File: src/rtl/multicycle_ctrl.sv
// Multi-cycle RV32I sequencer: fetch/decode/execute/mem/writeback control,
// memory handshakes, PC/RF write strobes and sticky trap reporting.
//
//  state   | meaning
//  FETCH   | imem_req high, wait for imem_valid, latch ir
//  DECODE  | classify opcode, trap on illegal
//  EXECUTE | drive ALU controls; branches resolve and retire here
//  MEM     | dmem_req high, wait for dmem_ready; stores retire here
//  WB      | register-file write, PC update, retire
//  TRAP    | all strobes low, stays until reset
module multicycle_ctrl #(
    parameter int TIMEOUT_CYCLES = 255
) (
    input  logic        clk,
    input  logic        rst_n,
    output logic        imem_req,
    input  logic        imem_valid,
    input  logic [31:0] imem_rdata,
    output logic        dmem_req,
    output logic        dmem_we,
    input  logic        dmem_ready,
    input  logic        branch_taken,
    output logic [31:0] ir,
    output logic [3:0]  alu_op,
    output logic [2:0]  alu_funct3,
    output logic [6:0]  alu_funct7,
    output logic        alu_src1_pc,
    output logic        alu_src2_imm,
    output logic        pc_we,
    output logic [1:0]  pc_sel,
    output logic        rf_we,
    output logic [1:0]  wb_sel,
    output logic        retired,
    output logic        trap,
    output logic [1:0]  trap_cause,
    output logic [2:0]  state
);

    typedef enum logic [2:0] {
        S_FETCH   = 3'd0,
        S_DECODE  = 3'd1,
        S_EXECUTE = 3'd2,
        S_MEM     = 3'd3,
        S_WB      = 3'd4,
        S_TRAP    = 3'd7
    } state_t;

    localparam logic [6:0] OP_R    = 7'b0110011;
    localparam logic [6:0] OP_I    = 7'b0010011;
    localparam logic [6:0] OP_LD   = 7'b0000011;
    localparam logic [6:0] OP_ST   = 7'b0100011;
    localparam logic [6:0] OP_BR   = 7'b1100011;
    localparam logic [6:0] OP_JAL  = 7'b1101111;
    localparam logic [6:0] OP_JALR = 7'b1100111;
    localparam logic [6:0] OP_LUI  = 7'b0110111;

    localparam int CW = (TIMEOUT_CYCLES > 1) ? $clog2(TIMEOUT_CYCLES) : 1;
    localparam logic [CW-1:0] CNT_LAST = CW'(TIMEOUT_CYCLES - 1);
    localparam bit TIMEOUT_EN = (TIMEOUT_CYCLES != 0);

    state_t        cur;
    logic [CW-1:0] wait_cnt;
    logic          timeout_hit;

    logic          is_ld, is_st, is_br, is_jal, is_jalr, legal;
    logic [3:0]    ex_alu_op;
    logic          ex_src1_pc, ex_src2_imm;

    assign timeout_hit = TIMEOUT_EN && (wait_cnt == CNT_LAST);

    always_comb begin
        is_ld       = 1'b0;
        is_st       = 1'b0;
        is_br       = 1'b0;
        is_jal      = 1'b0;
        is_jalr     = 1'b0;
        legal       = 1'b1;
        ex_alu_op   = 4'b0000;
        ex_src1_pc  = 1'b0;
        ex_src2_imm = 1'b0;
        case (ir[6:0])
            OP_R:    ex_alu_op = 4'b0000;
            OP_I:    begin ex_alu_op = 4'b0001; ex_src2_imm = 1'b1; end
            OP_LD:   begin ex_alu_op = 4'b0010; ex_src2_imm = 1'b1; is_ld = 1'b1; end
            OP_ST:   begin ex_alu_op = 4'b0010; ex_src2_imm = 1'b1; is_st = 1'b1; end
            OP_BR:   begin ex_alu_op = 4'b0011; is_br = 1'b1; end
            OP_JAL:  begin ex_alu_op = 4'b0100; ex_src1_pc = 1'b1; is_jal = 1'b1; end
            OP_JALR: begin ex_alu_op = 4'b0100; ex_src1_pc = 1'b1; is_jalr = 1'b1; end
            OP_LUI:  begin ex_alu_op = 4'b0101; ex_src2_imm = 1'b1; end
            default: legal = 1'b0;
        endcase
    end

    // The wait counter restarts on every state entry; it only advances while
    // a memory request is outstanding.
    always_ff @(posedge clk) begin
        if (!rst_n) begin
            cur        <= S_FETCH;
            ir         <= 32'h0000_0013;
            trap       <= 1'b0;
            trap_cause <= 2'd0;
            wait_cnt   <= '0;
        end else begin
            wait_cnt <= '0;
            case (cur)
                S_FETCH: begin
                    if (imem_valid) begin
                        ir  <= imem_rdata;
                        cur <= S_DECODE;
                    end else if (timeout_hit) begin
                        cur        <= S_TRAP;
                        trap       <= 1'b1;
                        trap_cause <= 2'd2;
                    end else begin
                        wait_cnt <= wait_cnt + CW'(1);
                    end
                end
                S_DECODE: begin
                    if (legal) begin
                        cur <= S_EXECUTE;
                    end else begin
                        cur        <= S_TRAP;
                        trap       <= 1'b1;
                        trap_cause <= 2'd1;
                    end
                end
                S_EXECUTE: begin
                    if (is_br)               cur <= S_FETCH;
                    else if (is_ld || is_st) cur <= S_MEM;
                    else                     cur <= S_WB;
                end
                S_MEM: begin
                    if (dmem_ready) begin
                        cur <= is_st ? S_FETCH : S_WB;
                    end else if (timeout_hit) begin
                        cur        <= S_TRAP;
                        trap       <= 1'b1;
                        trap_cause <= 2'd3;
                    end else begin
                        wait_cnt <= wait_cnt + CW'(1);
                    end
                end
                S_WB:    cur <= S_FETCH;
                S_TRAP:  cur <= S_TRAP;
                default: cur <= S_FETCH;
            endcase
        end
    end

    assign state      = cur;
    assign alu_funct3 = ir[14:12];
    assign alu_funct7 = ir[31:25];

    // ALU controls stay at their EXECUTE values through MEM and WB so the
    // address / result seen by the datapath does not move.
    always_comb begin
        imem_req     = 1'b0;
        dmem_req     = 1'b0;
        dmem_we      = 1'b0;
        alu_op       = 4'b0000;
        alu_src1_pc  = 1'b0;
        alu_src2_imm = 1'b0;
        pc_we        = 1'b0;
        pc_sel       = 2'd0;
        rf_we        = 1'b0;
        wb_sel       = 2'd0;
        retired      = 1'b0;
        case (cur)
            S_FETCH: imem_req = 1'b1;
            S_EXECUTE: begin
                alu_op       = ex_alu_op;
                alu_src1_pc  = ex_src1_pc;
                alu_src2_imm = ex_src2_imm;
                if (is_br) begin
                    pc_we   = 1'b1;
                    pc_sel  = branch_taken ? 2'd1 : 2'd0;
                    retired = 1'b1;
                end
            end
            S_MEM: begin
                dmem_req     = 1'b1;
                dmem_we      = is_st;
                alu_op       = ex_alu_op;
                alu_src1_pc  = ex_src1_pc;
                alu_src2_imm = ex_src2_imm;
                if (dmem_ready && is_st) begin
                    pc_we   = 1'b1;
                    retired = 1'b1;
                end
            end
            S_WB: begin
                alu_op       = ex_alu_op;
                alu_src1_pc  = ex_src1_pc;
                alu_src2_imm = ex_src2_imm;
                rf_we        = (ir[11:7] != 5'd0);
                wb_sel       = is_ld ? 2'd1 : 2'd0;
                pc_we        = 1'b1;
                pc_sel       = is_jal ? 2'd1 : (is_jalr ? 2'd2 : 2'd0);
                retired      = 1'b1;
            end
            default: ;
        endcase
    end

endmodule

File: config.mk
export PLATFORM = ihp-sg13g2
export DESIGN_NAME = multicycle_ctrl
export DESIGN_NICKNAME = d
export VERILOG_FILES = /design/src/rtl/multicycle_ctrl.sv
export SDC_FILE = /design/constraint.sdc
export NUM_CORES = 1
export LEC_CHECK = 0
export BUFFER_PORTS_ARGS = -buffer_cell sg13g2_buf_2
export CAP_MARGIN = 20
export CORE_ASPECT_RATIO = 0.75
export CORE_UTILIZATION = 36
export CTS_CLUSTER_DIAMETER = 50
export DETAILED_ROUTE_END_ITERATION = 16
export GPL_TIMING_DRIVEN = 1
export HOLD_SLACK_MARGIN = 0.15
export PLACE_DENSITY = 0.64
export SLEW_MARGIN = 20
export SYNTH_ARGS = -nofsm -noshare
export SYNTH_HDL_FRONTEND = slang
export SYNTH_SLANG_ARGS = --single-unit
File: constraint.sdc
create_clock -name clk -period 1.9 [get_ports clk]
set_input_delay 0.38 -clock clk [delete_from_list [all_inputs] [get_ports clk]]
set_output_delay 0.38 -clock clk [all_outputs]
set_load 0.03 [all_outputs]
After elaboration in Yosys (flattened, before gate mapping) --
Index checks and enable logic that the tools add are counted.
Word-level totals: bits in registers 46, input bits 37, output and inout port bits 64, logic and storage cells 87
Operators by class: $add $sub $neg 1, eq/ne operators 19, mux-type cells 49, reductions and logical operators 13
Operator list (count):
- $pmux 3 s5 | 2
- $mux 1 | 24
- $mux 8 | 3
- $eq 7x6->1 const B | 3
- $eq 7x7->1 const B | 3
- $mux 3 | 7
- $pmux 8 s2 | 1
- $mux 2 | 7
- $ne 2x2->1 const B | 5
- $add 8x1->8 const B | 1
- $eq 8x8->1 const B | 1
- $reduce_or 8->1 | 1
- $eq 7x2->1 const B | 1
- $eq 7x5->1 const B | 1
- $eq 3x2->1 const B | 2
- $eq 3x3->1 const B | 2
- $pmux 1 s3 | 2
- $pmux 2 s3 | 1
- $reduce_and 6->1 | 1
- $reduce_bool 5->1 | 1
- $mux 4 | 1
- $pmux 2 s2 | 1
- $reduce_and 4->1 | 1
- $reduce_or 2->1 | 2
- other kinds (8) | 8

Depth between registers and ports, before layout --
depth in word-level cells 6, depth in mapped cells 7, mapped depth without buffers 5

Worst setup path after synthesis --
No wires, ideal clock.
path kind register to output, start point reg cur[0] (netlist: state[0]), end point out retired, arrival time 1254 ps, data required time 1520 ps, path slack 266 ps, cell stages (with the launch flop) 7, path buffers 2, cells stage by stage dfrbpq_1 > buf_4 > nand2_2 > nor2_1 > nand4_1 > nand3_1 > buf_1
On the way: word-level cells in the longest chain between the ends 2, elaborated cells on any way between the ends 4, classes of those cells eq/ne: 3; mux: 1
RTL lines:
- start, declared | RTL line 61 | state_t cur;
- start signal, assigned | RTL line 134 | cur <= is_st ? S_FETCH : S_WB;
- $eq 3x3->1 / $eq 3x2->1 (equally long branches)
- $pmux 1 s3 *
- end, declared | RTL line 33 | output logic retired,
Every way passes the cells marked *; elsewhere a longest branch is shown, timed or not.

Worst setup path after layout --
start point reg cur[2] (netlist: state[2]), end point out alu_src2_imm
On the way: word-level cells in the longest chain between the ends 3, elaborated cells on any way between the ends 5, classes of those cells eq/ne: 3; mux: 1; reduce/logical: 1
RTL lines:
- $eq 3x2->1 / $eq 3x3->1 (equally long branches) | RTL line 168 | case (cur)
- $reduce_or 3->1 (no source line) *
- $mux 1 * | RTL line 168
- end, declared | RTL line 28 | output logic alu_src2_imm,
Marked as above.

==> results_dict.tcl <==
set metrics [dict create \
    status "finished clean" \
    yosysTopAreaCellShare_pct 49.8 \
    post-route-util_pct 47.0 \
    portBuffers 98 \
    rsz0062_at_grt "false" \
    synth_cell_type_count 35 \
    fin_crit_sh_pct 91.8 \
    ys_seq_area_share_pct 49.8 \
    cts.path.max_buffers 2 \
    synth_commonest_cells "dfrbpq_1 (46), and2_1 (34), mux2_1 (30)" \
    finClkSkew_ps 8.99 \
    endpoint "alu_src2_imm" \
    wl_per_cell_um 23.8 \
    cts_tree "built" \
    clockRootBuffer "buf_4" \
    drv_cap 0 \
    die_w_um 164 \
    end_kind "output pin" \
    critPathSlowestCell "dfrbpq_1" \
    yosys.area_share.simple_pct 21.2 \
    start_util_pct 37.1 \
    path_depth 6 \
    crit_start "state[2]$_SDFF_PN0_" \
    firstDrtPassIters 4 \
    synthFlopType "dfrbpq_1" \
    drv_fanout 0 \
    cp_num_buf_inv 2 \
    setup_slack_ps 155 \
    place_congestion 0.523 \
    reg2reg_to "ir[5]$_SDFFE_PN0P_" \
    synth-compound-area-share_pct 6.74 \
    reg2regPathDepth 6 \
    grt_overflow 0 \
    muxShareOfSynthArea_pct 12.0 \
    grt_pass1_vias 2197 \
    drc 0 \
    yosysMostFrequentCell "dfrbpq_1" \
    ant_nets 0 \
    pre_cts_ws_ps 427 \
    hold_violations 0 \
    synth_warnings 1 \
    critical_path_required_ps 1520 \
    num_vias 2030 \
    diodes 0 \
    crit_type "reg2out" \
    crit_path_frequent_cell "nand2_1" \
    critPathTopFamily "simple AND/OR/NAND/NOR gates" \
    vias_per_cell 5.04 \
    htreeDepth 3 \
    rows 25 \
    path_clk_slew_ps 50 \
    slew_headroom_pct 87.0 \
    gr-usage-metal2_pct 14.8 \
    synthXorXnorAreaFrac_pct 2.57 \
    arrival_ps 1360 \
    pwr_density_cell_nw_per_um2 608 \
    antenna_found_initial 0 \
    numCtsBuffers 9 \
    core_region_area_sq_um 12200 \
    final_nets 440 \
    max_clock_freq_ghz 0.573 \
    cp_slowest_stage_delay_ps 250 \
    cp_cell_sequence "buf_1 > nand2_1 > o21ai_1 > nand2_1 > nor3_1 > buf_2" \
    num_io_pins 101 \
    tns_ps 0 \
    fin_crit_ps 1740 \
    hp-class "reg2reg" \
    ff2ff_setup_slack_ps 530 \
    synth_area_leaders "dfrbpq_1 (50%), mux2_1 (12%), and2_1 (6.8%)" \
    metal4_usage_pct 0 \
    drt_iter0_drc 80 \
    grt_max_degree 9 \
    clock_sinks 46 \
    synth_comb_area_leader "simple AND/OR/NAND/NOR gates" \
    setup_violations 0 \
    synth_seq_cells 46 \
    placed_area_sq_um 5600 \
    yosysTopAreaCell "dfrbpq_1" \
    holdBufCountCts 0 \
    clock_latency_ps 230 \
    grtUsagemetal3_pct 9.99 \
    cts_setup_buffers 0 \
    final_max_slew_viol_count 0 \
    nWellTaps 0 \
    ir_worst_vdd_v 0.00640 \
    avgSynthCellArea_sq_um 17.7 \
    drive_gt1_share_pct 28.8 \
    worst_slew_pin_slew_ps 327 \
    die_height_um 132 \
    r2r_start "state[1]$_SDFF_PN0_" \
    power_leakage_uw 0.426 \
    syn_area_sq_um 4520 \
    dp_hpwl_um 7940 \
    finalInstanceArea_sq_um 5740 \
    syn_to_final_growth_pct 26.9 \
    grt_first_pass_wirelength_um 14700 \
    cts_resized 0 \
    die-area_sq_um 21700 \
    netlist_instances 256 \
    drt-total-wl_um 9610 \
    setup.worst_path.start_class "flop" \
    worstPathMaxFanout 7 \
    grt_busiest_layer "Metal2" \
    globalRouteTotalUtil_pct 6.09 \
]
power by group:
group          internal (uW)  switching, uW
clock network            177            209
logic                    594            801
registers               1580            121
state kept, by name, summed over array words and instances (netlist names):
signal and count:
ir 32, state 3, trap 1, trap_cause 2, wait_cnt 8
worst min-delay path by stage:
stage	start	end	slack, ps	cells past startpoint
after global placement	trap_cause[1]$_SDFFE_PN0P_	trap_cause[1]$_SDFFE_PN0P_	300	2
final	trap_cause[1]$_SDFFE_PN0P_	trap_cause[1]$_SDFFE_PN0P_	310	2
after global routing	trap_cause[1]$_SDFFE_PN0P_	trap_cause[1]$_SDFFE_PN0P_	340	2
after CTS	trap_cause[1]$_SDFFE_PN0P_	trap_cause[1]$_SDFFE_PN0P_	320	2
after detailed placement	trap_cause[1]$_SDFFE_PN0P_	trap_cause[1]$_SDFFE_PN0P_	300	2
after floorplan	wait_cnt[0]$_SDFF_PN0_	wait_cnt[0]$_SDFF_PN0_	300	1
cell usage in the layout (no fill, tap or decap), types with 4 or more instances in the layout:
cell type  netlist  layout
inv_1           11      13
a21oi_1         14      14
mux2_1          30      30
and2_1          34      34
tiehi            1      46
nor2b_1          6       6
nand3_1          7       7
buf_4            3       9
nor3_1           6       6
dfrbpq_1        46      46
buf_1           17      17
nand2_1         11      11
o21ai_1         12      12
nor2_1          16      16
buf_2            1      98
nand4_1          4       4
xor2_1           5       5
stage by stage:
step / hold slack [ps] / cells / total power [uW]
after detailed placement: 303 / 392 / 3130
after global routing: 338 / 403 / 3690
after floorplan: 304 / 302 / 2790
after CTS: 317 / 403 / 3530
after global placement: 299 / 392 / 3120
final: 311 / 403 / 3490
kinds of logic (layout without fill, tap and decap cells):
family / Yosys count / in the layout
buffers and inverters: 36 / 137
AND/OR/NAND/NOR: 103 / 103
XOR/XNOR: 8 / 8
flip-flops: 46 / 46
AO/OA/AOI/OAI: 31 / 31
other: 2 / 48
multiplexers: 30 / 30
routing by layer:
| layer | vias to the layer above | routed length (um) |
|---|---|---|
| Metal1 | 1137 | - |
| Metal2 | 875 | 5250 |
| Metal5 | - | 0 |
| Metal4 | 0 | 56 |
| Metal3 | 18 | 4310 |
cell type report:
class | instances | area (sq um)
clock inverters | 2 | 10.9
clock buffers | 9 | 131
inverters | 11 | 59.9
tie cells | 48 | 348
fillers | 764 | 6460
multi-input cells | 172 | 1920
repair buffers | 115 | 1010
flip-flops and latches | 46 | 2250
worst register-to-register path: stages, from the launching register on:
cell and delay [ps]:
dfrbpq_1 230, buf_1 170, nor3_2 180, nand2_2 170, buf_1 240, mux2_1 180
and2_1 90
Note: power is estimated with default switching activity, not from simulation.
